Note: the PDK is modified. The flow below ran on IHP SG13G2 with a modified .lib file, in which the cells' delays, pin capacitances and power were randomly rescaled. The results are therefore not those of the original IHP SG13G2. The other PDK files (.lef, .gds, wire RC) are unchanged.

==> config.mk <==
export PLATFORM = ihp-sg13g2
export DESIGN_NAME = distributor14_flat
export DESIGN_NICKNAME = d
export VERILOG_FILES = /design/src/rtl/distributor14_if.sv /design/src/rtl/distributor14.sv /design/src/flat_wrapper.sv
export SDC_FILE = /design/constraint.sdc
export NUM_CORES = 1
export LEC_CHECK = 0
export BUFFER_PORTS_ARGS = -buffer_cell sg13g2_buf_2
export CORE_MARGIN = 18
export CORE_UTILIZATION = 40
export DETAILED_ROUTE_END_ITERATION = 16
export LIB_FILES = /design/modified/sg13g2_stdcell_typ_1p20V_25C.lib
export PLACE_DENSITY = 0.67
export SYNTH_ARGS = -nofsm -noshare
export SYNTH_HDL_FRONTEND = slang
export SYNTH_SLANG_ARGS = --single-unit
==> constraint.sdc <==
create_clock -name iClk -period 0.94 [get_ports iClk]
set_clock_uncertainty 0.1 [all_clocks]
set_input_delay 0.188 -clock iClk [delete_from_list [all_inputs] [get_ports iClk]]
set_output_delay 0.188 -clock iClk [all_outputs]
set_load 0.05 [all_outputs]
==> src/rtl/distributor14_if.sv <==
// distributor14_if: handshake and channel bus for the 1-to-4 distributor.
// master drives the input word, select lines and per-channel acks;
// slave (the distributor) drives ready, the four held channels and status.
interface distributor14_if #(
    parameter int unsigned WIDTH = 4
);
    logic [WIDTH-1:0] iD;
    logic             iValid;
    logic             iS1;
    logic             iS0;
    logic             oReady;
    logic [3:0]       iAck;
    logic [WIDTH-1:0] oZ0;
    logic [WIDTH-1:0] oZ1;
    logic [WIDTH-1:0] oZ2;
    logic [WIDTH-1:0] oZ3;
    logic [3:0]       oV;
    logic [2:0]       oCnt;
    logic             oDrop;

    modport master (
        output iD, iValid, iS1, iS0, iAck,
        input  oReady, oZ0, oZ1, oZ2, oZ3, oV, oCnt, oDrop
    );

    modport slave (
        input  iD, iValid, iS1, iS0, iAck,
        output oReady, oZ0, oZ1, oZ2, oZ3, oV, oCnt, oDrop
    );
endinterface

==> src/rtl/distributor14.sv <==
// distributor14: registered 1-to-4 demultiplexer / distributor.
// One word per cycle is steered into one of four holding channels; each
// channel keeps its word and a full flag until its consumer acks it.
// Optional build macro DISTRIBUTOR14_RR_EN: the target channel comes from an
// internal round-robin pointer instead of the iS1/iS0 select lines.
module distributor14 #(
    parameter int unsigned WIDTH = 4
) (
    input  logic             iClk,
    input  logic             iRst_n,
    distributor14_if.slave   bus
);

    logic [3:0][WIDTH-1:0] z_q;
    logic [3:0]            v_q;
    logic [3:0]            v_next;
    logic [2:0]            cnt_q;
    logic [2:0]            cnt_next;
    logic                  drop_q;
    logic [1:0]            target;
    logic                  ready;
    logic                  accept;

`ifdef DISTRIBUTOR14_RR_EN
    logic [1:0] ptr_q;

    assign target = ptr_q;

    // Round-robin pointer: advances only on an accepted word, wraps 3 -> 0.
    always_ff @(posedge iClk or negedge iRst_n) begin
        if (!iRst_n) begin
            ptr_q <= '0;
        end else if (accept) begin
            ptr_q <= ptr_q + 2'd1;
        end
    end
`else
    assign target = {bus.iS1, bus.iS0};
`endif

    // A full target channel can still take a word if it is being acked now.
    assign ready  = ~v_q[target] | bus.iAck[target];
    assign accept = bus.iValid & ready;

    // Next full flags (acks clear, accept sets, set wins) and their popcount.
    always_comb begin
        v_next = v_q & ~bus.iAck;
        if (accept) begin
            v_next[target] = 1'b1;
        end
        cnt_next = '0;
        for (int unsigned k = 0; k < 4; k++) begin
            cnt_next = cnt_next + {2'b00, v_next[k]};
        end
    end

    // Channel data, full flags and count; acked data is held, not cleared.
    always_ff @(posedge iClk or negedge iRst_n) begin
        if (!iRst_n) begin
            z_q   <= '0;
            v_q   <= '0;
            cnt_q <= '0;
        end else begin
            v_q   <= v_next;
            cnt_q <= cnt_next;
            if (accept) begin
                z_q[target] <= bus.iD;
            end
        end
    end

    // Sticky overflow flag: set when a valid word meets a busy channel.
    always_ff @(posedge iClk or negedge iRst_n) begin
        if (!iRst_n) begin
            drop_q <= 1'b0;
        end else if (bus.iValid & ~ready) begin
            drop_q <= 1'b1;
        end
    end

    assign bus.oReady = ready;
    assign bus.oZ0    = z_q[0];
    assign bus.oZ1    = z_q[1];
    assign bus.oZ2    = z_q[2];
    assign bus.oZ3    = z_q[3];
    assign bus.oV     = v_q;
    assign bus.oCnt   = cnt_q;
    assign bus.oDrop  = drop_q;

endmodule

==> src/flat_wrapper.sv <==
// flat-port wrapper written by rule: the top's interface ports become plain ports
module distributor14_flat 
#(
    parameter int unsigned WIDTH = 4
)
  (iClk, iRst_n, bus_iD, bus_iValid, bus_iS1, bus_iS0, bus_iAck, bus_oReady, bus_oZ0, bus_oZ1, bus_oZ2, bus_oZ3, bus_oV, bus_oCnt, bus_oDrop);
  distributor14_if #(.WIDTH(WIDTH)) bus_i ();
  input  logic iClk;
  input  logic iRst_n;
  input wire logic [$bits(bus_i.iD)-1:0] bus_iD;
  input wire logic [$bits(bus_i.iValid)-1:0] bus_iValid;
  input wire logic [$bits(bus_i.iS1)-1:0] bus_iS1;
  input wire logic [$bits(bus_i.iS0)-1:0] bus_iS0;
  input wire logic [$bits(bus_i.iAck)-1:0] bus_iAck;
  output wire logic [$bits(bus_i.oReady)-1:0] bus_oReady;
  output wire logic [$bits(bus_i.oZ0)-1:0] bus_oZ0;
  output wire logic [$bits(bus_i.oZ1)-1:0] bus_oZ1;
  output wire logic [$bits(bus_i.oZ2)-1:0] bus_oZ2;
  output wire logic [$bits(bus_i.oZ3)-1:0] bus_oZ3;
  output wire logic [$bits(bus_i.oV)-1:0] bus_oV;
  output wire logic [$bits(bus_i.oCnt)-1:0] bus_oCnt;
  output wire logic [$bits(bus_i.oDrop)-1:0] bus_oDrop;
  assign bus_i.iD = bus_iD;
  assign bus_i.iValid = bus_iValid;
  assign bus_i.iS1 = bus_iS1;
  assign bus_i.iS0 = bus_iS0;
  assign bus_i.iAck = bus_iAck;
  assign bus_oReady = bus_i.oReady;
  assign bus_oZ0 = bus_i.oZ0;
  assign bus_oZ1 = bus_i.oZ1;
  assign bus_oZ2 = bus_i.oZ2;
  assign bus_oZ3 = bus_i.oZ3;
  assign bus_oV = bus_i.oV;
  assign bus_oCnt = bus_i.oCnt;
  assign bus_oDrop = bus_i.oDrop;
  distributor14 #(.WIDTH(WIDTH)) u_core (.iClk(iClk), .iRst_n(iRst_n), .bus(bus_i));
endmodule
==> ihp-sg13g2_excerpts/config.mk <==
# Excerpt of ihp-sg13g2/config.mk
# The design's config.mk overrides what is set with ?=.
export DONT_USE_CELLS += \
sg13g2_lgcp_1 \
sg13g2_sighold \
sg13g2_slgcp_1 \
sg13g2_dfrbp_2
export IO_PLACER_V ?= Metal2
export IO_PLACER_H ?= Metal3
export CORE_MARGIN ?= 17.5
export PLACE_DENSITY ?= 0.65
export MIN_ROUTING_LAYER    ?= Metal2
export MAX_ROUTING_LAYER    ?= Metal5
==> ihp-sg13g2_excerpts/tech.lef <==
# Excerpt of ihp-sg13g2/lef/sg13g2_tech.lef
LAYER Metal1
  TYPE ROUTING ;
  DIRECTION HORIZONTAL ;
  PITCH 0.42 ;
  WIDTH 0.16 ;
END Metal1
LAYER Metal2
  TYPE ROUTING ;
  DIRECTION VERTICAL ;
  PITCH 0.48 ;
  WIDTH 0.20 ;
END Metal2
LAYER Metal3
  TYPE ROUTING ;
  DIRECTION HORIZONTAL ;
  PITCH 0.42 ;
  WIDTH 0.20 ;
END Metal3
LAYER Metal4
  TYPE ROUTING ;
  DIRECTION VERTICAL ;
  PITCH 0.48 ;
  WIDTH 0.20 ;
END Metal4
LAYER Metal5
  TYPE ROUTING ;
  DIRECTION HORIZONTAL ;
  PITCH 0.42 ;
  WIDTH 0.20 ;
END Metal5
# Excerpt of ihp-sg13g2/lef/sg13g2_stdcell.lef
SITE CoreSite
  CLASS CORE ;
  SIZE 0.48 BY 3.78 ;
END CoreSite
==> ihp-sg13g2_excerpts/setRC.tcl <==
# Excerpt of ihp-sg13g2/setRC.tcl
# Resistance in kohm and capacitance in pF, per um of wire. Final timing uses extracted values instead.
set_layer_rc -layer Metal2 -resistance 2.53519E-03 -capacitance 1.69121E-04
set_layer_rc -layer Metal3 -resistance 1.54329E-03 -capacitance 1.82832E-04
set_layer_rc -layer Metal4 -resistance 6.31424E-04 -capacitance 1.66454E-04
set_layer_rc -layer Metal5 -resistance 6.84051E-04 -capacitance 8.57431E-05
set_wire_rc -signal -resistance 2.07259E-03 -capacitance 1.73072E-04
set_wire_rc -clock -resistance 2.48603E-03 -capacitance 1.44812E-04
==> ihp-sg13g2_excerpts/modified/cells.lib <==
/* Modified .lib (not the original IHP SG13G2 values) */
/* Excerpt of the modified library that the flow read. Cells: for some kinds of gate, the type with
   the most instances after synthesis of run 1. It also covers part of the worst setup path after
   layout of run 1. Some of that path's arcs have their delay table, with only the index points near
   the path's slews and loads. The other tables are samples, cut to their first index points.
   Everything else is left out. */
/* /design/modified/sg13g2_stdcell_typ_1p20V_25C.lib (modified) */
library (sg13g2_stdcell_typ_1p20V_25C) {
  delay_model : table_lookup;
  capacitive_load_unit (1,pf);
  leakage_power_unit : "1pW";
  time_unit : "1ns";
  voltage_unit : "1V";
  nom_voltage : 1.2;
  power_lut_template (POWER_7x7ds1) {
    variable_1 : input_transition_time;
    variable_2 : total_output_net_capacitance;
  }
  lu_table_template (TIMING_DELAY_7x7ds1) {
    variable_1 : input_net_transition;
    variable_2 : total_output_net_capacitance;
  }
  power_lut_template (passive_POWER_7x1ds1) {
    variable_1 : input_transition_time;
  }
  cell (sg13g2_a221oi_1) {
    area : 14.5152;
    cell_leakage_power : 63.1424;
    pin (Y) {
      direction : "output";
      function : "!((A1*A2)+(B1*B2)+C1)";
      timing () {
        related_pin : "A1";
        timing_sense : negative_unate;
        timing_type : combinational;
        cell_rise (TIMING_DELAY_7x7ds1) {
          index_1 ("0.0186, 0.0966");
          index_2 ("0.001, 0.0234, 0.039");
          values ( \
            "0.0630061, 0.181336, 0.262503", \
            "0.0797308, 0.199302, 0.280671" \
          );
        }
      }
    }
    pin (A1) {
      direction : "input";
      capacitance : 0.00269956;
    }
    pin (A2) {
      direction : "input";
      capacitance : 0.00273225;
    }
    pin (B1) {
      direction : "input";
      capacitance : 0.00266132;
    }
    pin (B2) {
      direction : "input";
      capacitance : 0.00274874;
    }
    pin (C1) {
      direction : "input";
      capacitance : 0.00259887;
    }
  }
  cell (sg13g2_and4_1) {
    area : 14.5152;
    cell_leakage_power : 82.0309;
    pin (X) {
      direction : "output";
      function : "(A*B*C*D)";
      timing () {
        related_pin : "A";
        timing_sense : positive_unate;
        timing_type : combinational;
        cell_rise (TIMING_DELAY_7x7ds1) {
          index_1 ("0.0186, 0.0966");
          index_2 ("0.001, 0.0234, 0.039");
          values ( \
            "0.101267, 0.175018, 0.215574", \
            "0.128035, 0.202398, 0.242881" \
          );
        }
      }
    }
    pin (A) {
      direction : "input";
      capacitance : 0.00218019;
    }
    pin (B) {
      direction : "input";
      capacitance : 0.00229613;
    }
    pin (C) {
      direction : "input";
      capacitance : 0.00229189;
    }
    pin (D) {
      direction : "input";
      capacitance : 0.00229922;
    }
  }
  cell (sg13g2_buf_2) {
    area : 9.072;
    cell_leakage_power : 76.2489;
    pin (X) {
      direction : "output";
      function : "A";
      timing () {
        related_pin : "A";
        timing_sense : positive_unate;
        timing_type : combinational;
        cell_fall (TIMING_DELAY_7x7ds1) {
          index_1 ("0.0186, 0.0966");
          index_2 ("0.001, 0.0468, 0.078, 0.1296");
          values ( \
            "0.0372391, 0.0747665, 0.0962007, 0.131263", \
            "0.0593705, 0.0976909, 0.119177, 0.154218" \
          );
        }
      }
    }
    pin (A) {
      direction : "input";
      capacitance : 0.00209541;
    }
  }
  cell (sg13g2_dfrbpq_1) {
    area : 48.9888;
    cell_leakage_power : 255.258;
    pin (Q) {
      direction : "output";
      function : "IQ";
      timing () {
        related_pin : "CLK";
        timing_sense : non_unate;
        timing_type : rising_edge;
        cell_rise (TIMING_DELAY_7x7ds1) {
          index_1 ("0.0186, 0.0966");
          index_2 ("0.001, 0.0234, 0.039");
          values ( \
            "0.159438, 0.225987, 0.270169", \
            "0.197761, 0.264896, 0.309197" \
          );
        }
      }
    }
    pin (CLK) {
      direction : "input";
      capacitance : 0.00232653;
      internal_power () {
        rise_power (passive_POWER_7x1ds1) {
          index_1 ("0.0186, 0.0966");
          values ( \
            "0.0135876, 0.0131124" \
          );
        }
      }
    }
    pin (D) {
      direction : "input";
      capacitance : 0.00119248;
    }
    pin (RESET_B) {
      direction : "input";
      capacitance : 0.00427279;
    }
    ff (IQ,IQN) {
      clear : "RESET_B'";
      clocked_on : "CLK";
      next_state : "D";
    }
  }
  cell (sg13g2_mux2_1) {
    area : 18.144;
    cell_leakage_power : 120.706;
    pin (X) {
      direction : "output";
      function : "(!S*A0)+(S*A1)";
      internal_power () {
        related_pin : "S";
        rise_power (POWER_7x7ds1) {
          index_1 ("0.0186, 0.0966");
          index_2 ("0.001, 0.0234");
          values ( \
            "0.00680758, 0.00709303", \
            "0.00673907, 0.00701005" \
          );
        }
      }
    }
    pin (A0) {
      direction : "input";
      capacitance : 0.00283616;
    }
    pin (A1) {
      direction : "input";
      capacitance : 0.0029423;
    }
    pin (S) {
      direction : "input";
      capacitance : 0.00515132;
    }
  }
  cell (sg13g2_mux4_1) {
    area : 38.1024;
    pin (X) {
      direction : "output";
      function : "(A0*(!S0*!S1))+(A1*(S0*!S1))+(A2*(!S0*S1))+(A3*(S0*S1))";
      timing () {
        related_pin : "A3";
        timing_sense : positive_unate;
        timing_type : combinational;
        cell_fall (TIMING_DELAY_7x7ds1) {
          index_1 ("0.0186, 0.0966");
          index_2 ("0.001, 0.0234");
          values ( \
            "0.125302, 0.184391", \
            "0.147626, 0.206613" \
          );
        }
      }
    }
    pin (A0) {
      direction : "input";
      capacitance : 0.00283805;
    }
    pin (A1) {
      direction : "input";
      capacitance : 0.00281493;
    }
    pin (A2) {
      direction : "input";
      capacitance : 0.00283667;
    }
    pin (A3) {
      direction : "input";
      capacitance : 0.00289967;
    }
    pin (S0) {
      direction : "input";
      capacitance : 0.00841376;
    }
    pin (S1) {
      direction : "input";
      capacitance : 0.00511841;
    }
  }
  cell (sg13g2_nand2b_1) {
    area : 9.072;
    cell_leakage_power : 46.3025;
    pin (Y) {
      direction : "output";
      function : "!(!A_N*B)";
      internal_power () {
        related_pin : "B";
        rise_power (POWER_7x7ds1) {
          index_1 ("0.0186, 0.0966, 0.174");
          index_2 ("0.001, 0.0234");
          values ( \
            "0.00177226, 0.00190508", \
            "0.00164676, 0.00179066", \
            "0.00175987, 0.00173832" \
          );
        }
      }
    }
    pin (A_N) {
      direction : "input";
      capacitance : 0.00208523;
    }
    pin (B) {
      direction : "input";
      capacitance : 0.00281359;
    }
  }
  cell (sg13g2_nand2b_2) {
    area : 14.5152;
    pin (Y) {
      direction : "output";
      function : "!(!A_N*B)";
      timing () {
        related_pin : "B";
        timing_sense : negative_unate;
        timing_type : combinational;
        cell_fall (TIMING_DELAY_7x7ds1) {
          index_1 ("0.0186, 0.0966");
          index_2 ("0.001, 0.0468");
          values ( \
            "0.0167729, 0.0787486", \
            "0.0296145, 0.103929" \
          );
        }
      }
    }
    pin (A_N) {
      direction : "input";
      capacitance : 0.0020457;
    }
    pin (B) {
      direction : "input";
      capacitance : 0.00522256;
    }
  }
  cell (sg13g2_nor2b_2) {
    area : 12.7008;
    cell_leakage_power : 140.18;
    pin (Y) {
      direction : "output";
      function : "!(A+!B_N)";
      timing () {
        related_pin : "A";
        timing_sense : negative_unate;
        timing_type : combinational;
        cell_rise (TIMING_DELAY_7x7ds1) {
          index_1 ("0.0186, 0.0966, 0.174");
          index_2 ("0.001, 0.0468, 0.078");
          values ( \
            "0.0319508, 0.173595, 0.267376", \
            "0.0533575, 0.210333, 0.304259", \
            "0.0641713, 0.245255, 0.340521" \
          );
        }
      }
    }
    pin (A) {
      direction : "input";
      capacitance : 0.00555822;
    }
    pin (B_N) {
      direction : "input";
      capacitance : 0.00262686;
    }
  }
  cell (sg13g2_o21ai_1) {
    area : 9.072;
    cell_leakage_power : 91.1808;
    pin (Y) {
      direction : "output";
      function : "!((A1+A2)*B1)";
      timing () {
        related_pin : "A1";
        timing_sense : negative_unate;
        timing_type : combinational;
        cell_rise (TIMING_DELAY_7x7ds1) {
          index_1 ("0.0186, 0.0966, 0.174");
          index_2 ("0.001, 0.0234");
          values ( \
            "0.0668415, 0.223627", \
            "0.0953483, 0.256032", \
            "0.113884, 0.283765" \
          );
        }
      }
    }
    pin (A1) {
      direction : "input";
      capacitance : 0.00367499;
    }
    pin (A2) {
      direction : "input";
      capacitance : 0.00364125;
    }
    pin (B1) {
      direction : "input";
      capacitance : 0.0034985;
    }
  }
  cell (sg13g2_xnor2_1) {
    area : 14.5152;
    cell_leakage_power : 93.4882;
    pin (Y) {
      direction : "output";
      function : "!(A^B)";
      timing () {
        related_pin : "A";
        timing_sense : non_unate;
        timing_type : combinational;
        cell_rise (TIMING_DELAY_7x7ds1) {
          index_1 ("0.0186, 0.0966");
          index_2 ("0.001, 0.0234");
          values ( \
            "0.0435169, 0.149132", \
            "0.0655502, 0.174866" \
          );
        }
      }
    }
    pin (A) {
      direction : "input";
      capacitance : 0.00466609;
    }
    pin (B) {
      direction : "input";
      capacitance : 0.0042233;
    }
  }
}
(results with the modified .lib)
* Word-level counts from Yosys, hierarchy flattened *
Cells that the tools add are included.
W data, S select, Z words.

storage, ports and cells
  memory bits (read-only) = 0
  logic and storage cells = 31
  register bits after elaboration = 24
  memories kept = 0
  memory bits (writable) = 0
  bits in latches = 0
  input port bits = 13
  output and inout bits = 25

operators by class
  reductions and logical operators = 1
  order comparisons = 2
  bitwise operators = 8
  eq/ne operators = 0
  shift operators = 0
  div/mod/pow operators = 0
  add/subtract/negate cells = 3
  mux-type cells = 10
  multipliers = 0

operator list
  kind                  count
  $bwmux W16            1
  $demux W4 S2          1
  $mux W4               2
  $add A3 B1 Y3         2
  $and A4 B4 Y4         1
  $bmux W1 S2           2
  $not A4 Y4            1
  $or A4 B4 Y4          1
  $lt A2 B3 Y1 const B  1
  $mux W1               3
  $add A1 B1 Y2         1
  $and A1 B1 Y1         2
  $demux W1 S2          1
  $ge A2 B1 Y1 const B  1
  $not A1 Y1            2
  $logic_and A1 B1 Y1   1
  $or A1 B1 Y1          1

* Depth between registers and ports, before layout *
Gate-level depths: netlist of run 1.

  depth in word-level cells = 9
  depth in mapped cells = 5
  mapped depth without buffers = 4

* Worst setup path after synthesis of run 1 *
OpenSTA, ideal clock, no wires.

  path type = flip-flop to flip-flop
  start = reg u_core.v_q[3], in the netlist u_core.bus.oV[3]
  end = reg u_core.drop_q, in the netlist u_core.bus.oDrop
  setup time = 117 ps
  data arrival time = 718 ps
  clock period less this slack = 935 ps
  setup slack = 5 ps
  required time = 723 ps
  stages on the path, launching flop included = 5
  buffers on the path = 0
  cells stage by stage = dfrbpq_1 nand2b_1 mux4_1 nand2b_1 nand2b_1

between the ends
  cells in the longest elaborated chain, start to end = 6

RTL lines
  what                           line                 text
  from (decl)                    distributor14.sv:15  logic [3:0] v_q;
  from (signal assigned)         distributor14.sv:64  v_q <= v_next;
  $bmux W1 S2                    distributor14.sv:42  assign ready = ~v_q[target] | bus.iAck[target];
  $mux W1 (not written as such)  distributor14.sv:42
  $not A1 Y1                     distributor14.sv:42
  $or A1 B1 Y1                   distributor14.sv:42
  net bus_oReady                 flat_wrapper.sv:15   output wire logic [$bits(bus_i.oReady)-1:0] bus_oReady;
  $not A1 Y1                     distributor14.sv:76  end else if (bus.iValid & ~ready) begin
  $and A1 B1 Y1                  distributor14.sv:76
  to (signal assigned)           distributor14.sv:75  drop_q <= 1'b0;
  to (signal assigned)           distributor14.sv:77  drop_q <= 1'b1;
  to (decl)                      distributor14.sv:19  logic drop_q;

The timed path passes the listed nets, and every way through them passes these cells. The select of a mux whose other input is x is not followed.
A chain may end at the register's enable or synchronous reset.

* Final worst setup path of run 1 *
  start = reg u_core.v_q[3], in the netlist u_core.bus.oV[3]
  end = out bus_oReady

between the ends
  cells in the longest elaborated chain, start to end = 4

RTL lines
  what                           line
  $bmux W1 S2                    distributor14.sv:42
  $mux W1 (not written as such)  distributor14.sv:42
  $not A1 Y1                     distributor14.sv:42
  $or A1 B1 Y1                   distributor14.sv:42
  to (decl)                      flat_wrapper.sv:15

No other way between the ends. The select of a mux whose other input is x is not followed.

* Use of the excerpt's cells after synthesis of run 1 *
instances and area
  cell              count  area of all instances (um^2)
  dfrbpq_1          24     1175.7
  mux2_1            16     290.3
  nand2b_1          7      63.5
  xnor2_1           3      43.5
  nor2b_2           3      38.1
  mux4_1            1      38.1
  a221oi_1          1      14.5
  and4_1            1      14.5
  buf_2             1      9.1
  o21ai_1           1      9.1
  other types (10)  14     130.6
  all cells         72     1827.1

* Cell delays on the worst setup path of the routed design of run 1 *
With extracted wires. A load is pins plus wire; the timer also models wire resistance, so a delay can differ from the table's value at that load.

start of the path
  path type = flip-flop to output port
  launch clock arrival = 0.1080 ns

arc by arc
  cell      timing arc  edges         wire delay to the input (ns)  input transition (ns)  output load (pF)  cell delay (ns)
  dfrbpq_1  CLK -> Q    rise -> rise  0.0000                        0.0365                 0.0128            0.2034
  nand2b_2  B -> Y      rise -> fall  0.0001                        0.0621                 0.0160            0.0464
  mux4_1    A3 -> X     fall -> fall  0.0001                        0.0392                 0.0084            0.1506
  buf_2     A -> X      fall -> fall  0.0001                        0.0388                 0.0526            0.0842

end of the path
  data arrival time = 0.5936 ns
  required time = 0.6520 ns
  setup slack = 0.0584 ns

(results with the modified .lib)
==> results.py, run 1 <==
metrics = {
    "timing": {
        "setup_viol": 0,
        "whs_ns": 0.110,
        "setup_tns_ns": 0,
        "slew_headroom_pct": 93.6,
        "final.period_utilization_pct": 93.8,
        "slew_viol_final": 0,
        "worst_slack_ns": 0.0584,
        "drv_fanout": 0,
        "max_freq_mhz": 1130,
        "worst_pin_slew_ns": 0.160,
        "period_minus_slack_ns": 0.882,
        "rsz0062_at_grt": "no",
        "hold_viol": 0,
    },
    "power_and_ir_drop": {
        "p_leak_nw": 82.0,
        "ir_drop_uv": 7480,
        "power.density_nw_per_um2": 1260,
        "finalPower_mw": 2.84,
    },
    "synthesis": {
        "synth_warnings": 1,
        "syn_avg_cell_area_um2": 25.4,
        "ys_seq_area_share_pct": 64.3,
        "netlist_instances": 72,
        "synth.distinct_cells": 20,
        "syn_area_um2": 1830,
        "synth-seq-cells": 24,
        "syn-num-nets": 85,
        "synth_ff_type": "dfrbpq_1",
    },
    "clock_network": {
        "cts_buffer_depth": 2,
        "cts_sinks": 24,
        "htreeDepth": 2,
        "cts_tree": "done",
        "clkLatencyLatePin_ns": 0.11,
        "clock-root-buffer": "buf_2",
        "cts_made_buffers": 5,
        "clkTransAtPathRegs_ns": 0.04,
        "hold_buffers": 0,
    },
    "grt": {
        "grt.overflow.total": 0,
        "grt_pass1_wl_mm": 5.23,
        "grt_pass1_vias": 780,
        "antenna_found_initial": 0,
        "grt_use_total_pct": 4.74,
        "grt_max_degree": 9,
    },
    "critical_path": {
        "cp.arrival_ns": 0.59,
        "path_class": "reg -> out",
        "timing.rr.start": "u_core.bus.oV[0]",
        "start_kind": "flip-flop",
        "worstPathRequired_ns": 0.65,
        "path_max_fanout": 4,
        "cp-end-kind": "output port",
        "worstSetupStartpoint": "u_core.bus.oV[3]",
    },
    "floorplanning": {
        "dieWidth_um": 104,
        "tap_cells": 0,
        "pin_count": 38,
        "die_h_um": 104,
        "die_area_um2": 10700,
        "coreArea_um2": 4320,
        "rows": 17,
        "start_util_pct": 42.3,
    },
    "drt": {
        "drc": 0,
        "routed-via-count": 696,
        "metal3WireLength_mm": 1.60,
        "drtIter0Drc": 76,
        "metal4_wirelength_um": 45,
        "wire_per_inst_um": 28.7,
        "dr.pass1.iters": 4,
        "drt_wl_total_mm": 3.39,
        "metal2_length_mm": 1.74,
        "avgViaCountPerCell": 5.90,
        "drt.antenna.violating_nets": 0,
    },
    "flow_run": {
        "maxCapViolations": 0,
    },
    "cells_and_area": {
        "final_common_cell": "buf_2",
        "finalNonFillerCells": 118,
        "nets": 133,
        "layout_common_cells": "buf_2 (42), dfrbpq_1 (24), mux2_1 (16), buf_1 (6)",
        "design_area_um2": 2250,
        "utilization_pct": 52.1,
        "drive_gt1_share_pct": 40.7,
        "syn2layout_area_growth_pct": 23.2,
        "diodes": 0,
    },
    "placed_design": {
        "place_congestion": 0.507,
        "port_buffers": 37,
        "pre_cts_slack_ns": 0.0463,
        "dp_cells": 113,
        "place_area_um2": 2190,
        "dpl.hpwl_mm": 2.72,
    },
    "run_status": {
        "status": "finished clean",
    },
    "min_path": {
        "hold_path_startpoint": "bus_iValid",
        "hp-class": "in -> reg",
    },
}
-- power breakdown --
part           total [mW]  internal (mW)  switching, mW
Clock               0.251         0.0768          0.174
Combinational       0.583          0.165          0.418
Sequential           2.01           1.96         0.0494
-- critical path, cell delays in order (launching register included) --
cell	delay, ns
dfrbpq_1	0.20
nand2b_2	0.05
mux4_1	0.15
buf_2	0.08
-- per-layer routing --
layer / vias to the layer above / GRT usage [%] / share of wire [%]
Metal1: 367 / - / -
Metal4: 0 / 0 / 1.3
Metal3: 14 / 7.71 / 47
Metal5: - / 0 / 0
Metal2: 315 / 11.8 / 51
-- area by class of cell --
class                      count  area [um2]
sequential                    24        1180
multi-input combinational     46         651
clock buffer                   5        45.4
timing repair buffer          43         379
fill                         245        2070
-- Yosys cell counts (2+ instances only) --
master,number,area (um2)
mux2_1,16,290
nand3b_1,2,25.4
nor2b_2,3,38.1
nand2_1,4,29.0
dfrbpq_1,24,1180
xnor2_1,3,43.5
nand2b_1,7,63.5
-- final timing paths --
| path | endpoint | slack (ns) | cells after the start |
|---|---|---|---|
| max in group asynchronous | u_core.bus.oZ2[2] | 0.43 | 2 |
| worst max-delay path | bus_oReady | 0.06 | 3 |
| min in group asynchronous | u_core.bus.oDrop | 0.15 | 1 |
| worst max register to register | u_core.bus.oCnt[1] | 0.17 | 4 |
| worst min-delay path | u_core.bus.oDrop | 0.11 | 3 |
| worst min register to register | u_core.bus.oDrop | 0.15 | 1 |
-- what timing repair did --
item / 4_1_cts / 5_1_grt
gates resized for setup: 0 / 3
setup buffers: 0 / 0
setup endpoints to repair: 0 / 1
-- flip-flops by register name, indices dropped and copies added, names as in the netlist --
register	count
u_core.bus.oZ1	4
u_core.bus.oZ3	4
u_core.bus.oZ2	4
u_core.bus.oZ0	4
u_core.bus.oDrop	1
u_core.bus.oV	4
u_core.bus.oCnt	3
-- kinds of logic (layout without fill, tap and decap cells) --
| kind of cell | Yosys count | count (layout) | share of synthesized area (%) |
|---|---|---|---|
| and+or+nand+nor | 22 | 22 | 11.8 |
| DFF | 24 | 24 | 64.3 |
| buffers and inverters | 2 | 48 | 0.894 |
| xor gates and xnor gates | 4 | 4 | 3.18 |
| AOI/OAI and AO/OA | 3 | 3 | 1.79 |
| muxes | 17 | 17 | 18.0 |
(Power assumes the default switching activity.)
==> run 2, diff against run 1 <==
--- a/config.mk
+++ b/config.mk
@@ -7,10 +7,9 @@
 export LEC_CHECK = 0
 export BUFFER_PORTS_ARGS = -buffer_cell sg13g2_buf_2
 export CORE_MARGIN = 18
-export CORE_UTILIZATION = 40
+export CORE_UTILIZATION = 35
 export DETAILED_ROUTE_END_ITERATION = 16
 export LIB_FILES = /design/modified/sg13g2_stdcell_typ_1p20V_25C.lib
-export PLACE_DENSITY = 0.67
 export SYNTH_ARGS = -nofsm -noshare
 export SYNTH_HDL_FRONTEND = slang
 export SYNTH_SLANG_ARGS = --single-unit
(results with the modified .lib)
==> run 2 against run 1 <==
Against the previous run:
- sequential power hardly changed
- non-clock buffer count is 3 higher
- fmax is 2.0% lower
- sequential share of layout area is 0.75 points lower
- first-iteration DRC count is 36% lower
- register-to-register slack worse by 0.02 ns
- core utilization is 5.5 points lower
==> results.py, run 2 (same netlist as run 1, synthesis figures left out) <==
metrics = {
    "run_status": {
        "status": "finished clean",
    },
    "timing": {
        "worst_slack_ns": 0.0402,
        "rsz0062_at_grt": "no",
        "hold_viol": 0,
        "setup_tns_ns": 0,
        "worst_pin_slew_ns": 0.114,
        "whs_ns": 0.114,
        "drv_fanout": 0,
        "max_freq_mhz": 1110,
        "setup_viol": 0,
        "final.period_utilization_pct": 95.7,
        "period_minus_slack_ns": 0.900,
        "slew_headroom_pct": 95.4,
        "slew_viol_final": 0,
    },
    "critical_path": {
        "ff2ff_path_depth": 5,
        "cp.arrival_ns": 0.61,
        "cp_slowest_cell": "dfrbpq_1",
        "worstPathCellList": "nand2b_1 -> mux4_1 -> buf_2",
        "cp-end-kind": "output port",
        "path_max_fanout": 4,
        "path_class": "reg -> out",
        "r2r_end": "u_core.bus.oCnt[1]",
        "max_stage_delay_ns": 0.19,
        "timing.rr.start": "u_core.bus.oV[0]",
        "r2r_slack_ns": 0.15,
        "worstPathRequired_ns": 0.65,
        "start_kind": "flip-flop",
        "cpLargestDelayFamily": "flip-flops",
        "cp_num_buf_inv": 1,
    },
    "floorplanning": {
        "dieWidth_um": 108,
        "start_util_pct": 37.3,
        "tap_cells": 0,
        "die_h_um": 108,
        "pin_count": 38,
        "rows": 18,
        "coreArea_um2": 4900,
        "die_area_um2": 11700,
    },
    "grt": {
        "grt_use_total_pct": 4.37,
        "grt_max_degree": 8,
        "grt.overflow.total": 0,
        "grt_pass1_wl_mm": 5.47,
        "antenna_found_initial": 0,
        "grt_pass1_vias": 803,
    },
    "min_path": {
        "whs_endpoint": "u_core.bus.oDrop",
        "min_path_cells": 3,
        "hold_path_startpoint": "bus_iValid",
        "hp-class": "in -> reg",
    },
    "cells_and_area": {
        "drive_gt1_share_pct": 37.2,
        "layout_common_cells": "buf_2 (37), dfrbpq_1 (24), mux2_1 (16), buf_1 (9), nand2b_1 (7)",
        "nFillCells": 300,
        "final_common_cell": "buf_2",
        "multi_input_comb_area_um2": 635,
        "nets": 136,
        "syn2layout_area_growth_pct": 25.0,
        "seq_area_um2": 1180,
        "diodes": 0,
    },
    "clock_network": {
        "cts_tree": "done",
        "htreeDepth": 2,
        "hold_buffers": 0,
        "clkTransAtPathRegs_ns": 0.02,
        "cts-resized-gates": 0,
        "cts_made_buffers": 5,
        "clock-root-buffer": "buf_4",
        "cts_setup_buffers": 0,
        "cts_sinks": 24,
        "clkLatencyLatePin_ns": 0.11,
        "cts_buffer_depth": 2,
    },
    "drt": {
        "wire_per_inst_um": 29.0,
        "avgViaCountPerCell": 5.88,
        "drtIter0Drc": 49,
        "routed-via-count": 711,
        "dr.pass1.iters": 4,
        "drt.antenna.violating_nets": 0,
        "drt_wl_total_mm": 3.51,
        "drc": 0,
    },
    "placed_design": {
        "port_buffers": 37,
        "pre_cts_slack_ns": 0.0746,
        "place_congestion": 0.515,
        "dpl.hpwl_mm": 2.85,
    },
    "power_and_ir_drop": {
        "ir_drop_uv": 2950,
        "p_leak_nw": 103,
        "finalPower_mw": 2.92,
        "power.density_nw_per_um2": 1280,
    },
    "flow_run": {
        "maxCapViolations": 0,
    },
}
==> run 2: cell count changes in the layout (fill, tap and decap cells not counted) <==
| cell | change |
|---|---|
| buf_4 | +5 |
| nand2b_2 | -3 |
| buf_1 | +3 |
| nand2b_1 | +3 |
| buf_2 | -5 |
==> run 2: power breakdown <==
group	switching [mW]	internal (mW)
Clock	0.177	0.141
Combinational	0.420	0.164
Sequential	0.0494	1.96
Total	0.646	2.27
==> run 2: worst max path at each step <==
stage / startpoint / to / slack (ns) / cells past startpoint
after global routing: u_core.bus.oV[3] / bus_oReady / 0.003 / 3
final: u_core.bus.oV[0] / bus_oReady / 0.04 / 3
after detailed placement: bus_iS1 / u_core.bus.oZ2[1] / 0.07 / 5
after global placement: bus_iS0 / u_core.bus.oZ0[2] / 0.08 / 5
after floorplan: u_core.bus.oV[3] / u_core.bus.oDrop / 0.005 / 4
after CTS: u_core.bus.oV[3] / bus_oReady / 0.03 / 3
==> run 2: metal layers <==
layer   wire length [um]  global-route usage, %  vias up
Metal1                 -                      -      373
Metal2              1650                   9.58      333
Metal3              1840                   8.05        5
Metal4                24                      0        0
Metal5                 0                      0        -
==> run 2: worst min-delay path: cells and delay by family <==
kind / cells / cell delay, ns
buffers and inverters: 1 / 0.05
AND/OR/NAND/NOR: 2 / 0.05
==> run 2: area by class of cell <==
cell class              instances  area share, %
repair buffers                 46           17.6
multi-input cells              46           27.8
flip-flops and latches         24           51.5
clock buffers                   5           3.18
==> run 2: metrics by stage <==
step / instance area, um2 / utilization [%] / instances
5_1_grt: 2280 / 46.6 / 121
3_5_place_dp: 2200 / 45.0 / 115
2_1_floorplan: 1830 / - / 72
4_1_cts: 2280 / 46.5 / 120
3_3_place_gp: 2200 / 45.0 / 115
6_report: 2280 / 46.6 / 121
==> run 3, diff against run 2 <==
==> constraint.sdc (replaced) <==
create_clock -name iClk -period 0.8 [get_ports iClk]
set_clock_uncertainty 0.1 [all_clocks]
set_input_delay 0.16 -clock iClk [delete_from_list [all_inputs] [get_ports iClk]]
set_output_delay 0.16 -clock iClk [all_outputs]
set_load 0.05 [all_outputs]
(results with the modified .lib)
==> run 3 against run 2 <==
Against the previous run:
- the run now ends with negative setup slack unresolved
- first-iteration DRC count up 12%
- design area up 7.1%
- via count up 4.6%
- register-to-register slack worse by 0.15 ns
- power up 20%
- clock power up 35%
- worst setup slack worse by 0.064 ns
- final cell count up 12%
==> results.py, run 3 (same netlist as run 1, synthesis figures left out) <==
metrics = {
    "critical_path": {
        "cp-end-kind": "output port",
        "max_stage_delay_ns": 0.19,
        "cpLargestDelayFamily": "flip-flops",
        "path_class": "reg -> out",
        "start_kind": "flip-flop",
        "worstPathRequired_ns": 0.54,
        "cp.arrival_ns": 0.56,
        "cp_slowest_cell": "dfrbpq_2",
        "path_max_fanout": 2,
        "worstPathCellList": "nand2b_1 -> mux4_1 -> buf_4",
        "cp_num_buf_inv": 1,
    },
    "placed_design": {
        "place_congestion": 0.512,
        "port_buffers": 37,
        "dp_cells": 121,
        "dpl.hpwl_mm": 2.91,
    },
    "drt": {
        "dr.pass1.iters": 3,
        "metal3WireLength_mm": 1.81,
        "avgViaCountPerCell": 5.47,
        "metal4_wirelength_um": 28,
        "drt_wl_total_mm": 3.63,
        "drt.antenna.violating_nets": 0,
        "drtIter0Drc": 55,
        "wire_per_inst_um": 26.7,
        "metal2_length_mm": 1.79,
        "dr.max_layer_used": "Metal4",
        "routed-via-count": 744,
        "drc": 0,
    },
    "timing": {
        "hold_viol": 0,
        "max_freq_mhz": 1210,
        "setup_viol": 2,
        "worst_slack_ns": -0.0242,
        "rsz0062_at_grt": "yes",
        "worst_pin_slew_ns": 0.115,
        "slew_viol_final": 0,
        "drv_fanout": 0,
        "setup_tns_ns": -0.0263,
        "slew_headroom_pct": 95.4,
        "period_minus_slack_ns": 0.824,
        "final.period_utilization_pct": 103,
    },
    "power_and_ir_drop": {
        "finalPower_mw": 3.50,
        "ir_drop_uv": 8510,
        "power.density_nw_per_um2": 1430,
        "p_leak_nw": 96.9,
    },
    "floorplanning": {
        "coreArea_um2": 4900,
        "start_util_pct": 37.3,
        "dieWidth_um": 108,
        "tap_cells": 0,
        "pin_count": 38,
        "rows": 18,
        "die_area_um2": 11700,
        "die_h_um": 108,
    },
    "run_status": {
        "violations": "negative setup slack",
        "status": "complete, but fails checks",
    },
    "clock_network": {
        "clkLatencyLatePin_ns": 0.11,
        "cts_tree": "done",
        "cts_made_buffers": 5,
        "cts_buffer_depth": 2,
        "hold_buffers": 0,
        "htreeDepth": 2,
        "clock-root-buffer": "buf_4",
        "cts_sinks": 24,
        "clkTransAtPathRegs_ns": 0.03,
    },
    "cells_and_area": {
        "final_common_cell": "buf_2",
        "diodes": 0,
        "layout_common_cells": "buf_2 (41), dfrbpq_1 (20), buf_1 (17), mux2_1 (16), buf_4 (8)",
        "seq_area_um2": 1180,
        "nFillCells": 294,
        "syn2layout_area_growth_pct": 33.9,
        "finalNonFillerCells": 136,
        "multi_input_comb_area_um2": 651,
        "nets": 148,
        "drive_gt1_share_pct": 44.1,
    },
    "min_path": {
        "hp-class": "in -> reg",
    },
    "grt": {
        "grt_pass1_vias": 845,
        "grt.overflow.total": 0,
        "grt_pass1_wl_mm": 5.75,
        "grt_max_degree": 9,
        "antenna_found_initial": 0,
        "grt_use_total_pct": 4.54,
    },
    "flow_run": {
        "maxCapViolations": 0,
    },
}
## run 3: cell types whose count changed in the layout (fill, tap and decap cells not counted), sizes merged
cell,previous run,this run
buf,51,66
## run 3: path summary, 6_finish.rpt
kind                             startpoint                end  slack (ns)  depth (start not counted)
max                        u_core.bus.oV[1]         bus_oReady       -0.02                          3
max in group asynchronous            iRst_n  u_core.bus.oZ2[2]        0.32                          2
max reg2reg                u_core.bus.oV[1]  u_core.bus.oZ1[0]           0                          6
min in group asynchronous            iRst_n   u_core.bus.oV[1]        0.12                          1
min reg2reg                u_core.bus.oDrop   u_core.bus.oDrop        0.15                          1
min                              bus_iValid   u_core.bus.oDrop        0.09                          3
## run 3: tightest hold or removal path: cells and delay by family
kind	cells	cell delay, ns
and+or+nand+nor	2	0.05
buffers and inverters	1	0.05
## run 3: through the flow
step | setup WS, ns | cell area, um2 | hold WS, ns | utilization (%)
5_1_grt | -0.0577 | 2450 | 0.0953 | 49.9
4_1_cts | -0.0296 | 2400 | 0.0843 | 49.0
6_report | -0.0242 | 2450 | 0.0876 | 49.9
3_5_place_dp | -0.0112 | 2260 | 0.146 | 46.2
3_3_place_gp | 0.000532 | 2260 | 0.143 | 46.2
2_1_floorplan | -0.0596 | 1830 | 0.135 | -
## run 3: final cells by class
type	instances	area share, %
flip-flops and latches	24	48.4
repair buffers	58	21.1
clock buffers	8	3.86
multi-input cells	46	26.6
## run 3: timing repair
action	CTS	global route
setup buffers	5	3
setup endpoints to repair	1	8
hold endpoints to repair	0	0
resized for setup	3	8
pin swaps	0	3
## run 3: metal layers
layer	GRT usage, %	vias to the layer above
Metal2	10.7	336
Metal4	0	0
Metal1	-	402
Metal5	0	-
Metal3	7.78	6
## run 3: power by group
group	internal (mW)	switching (mW)
logic	0.206	0.495
registers	2.31	0.0607
clock network	0.197	0.232
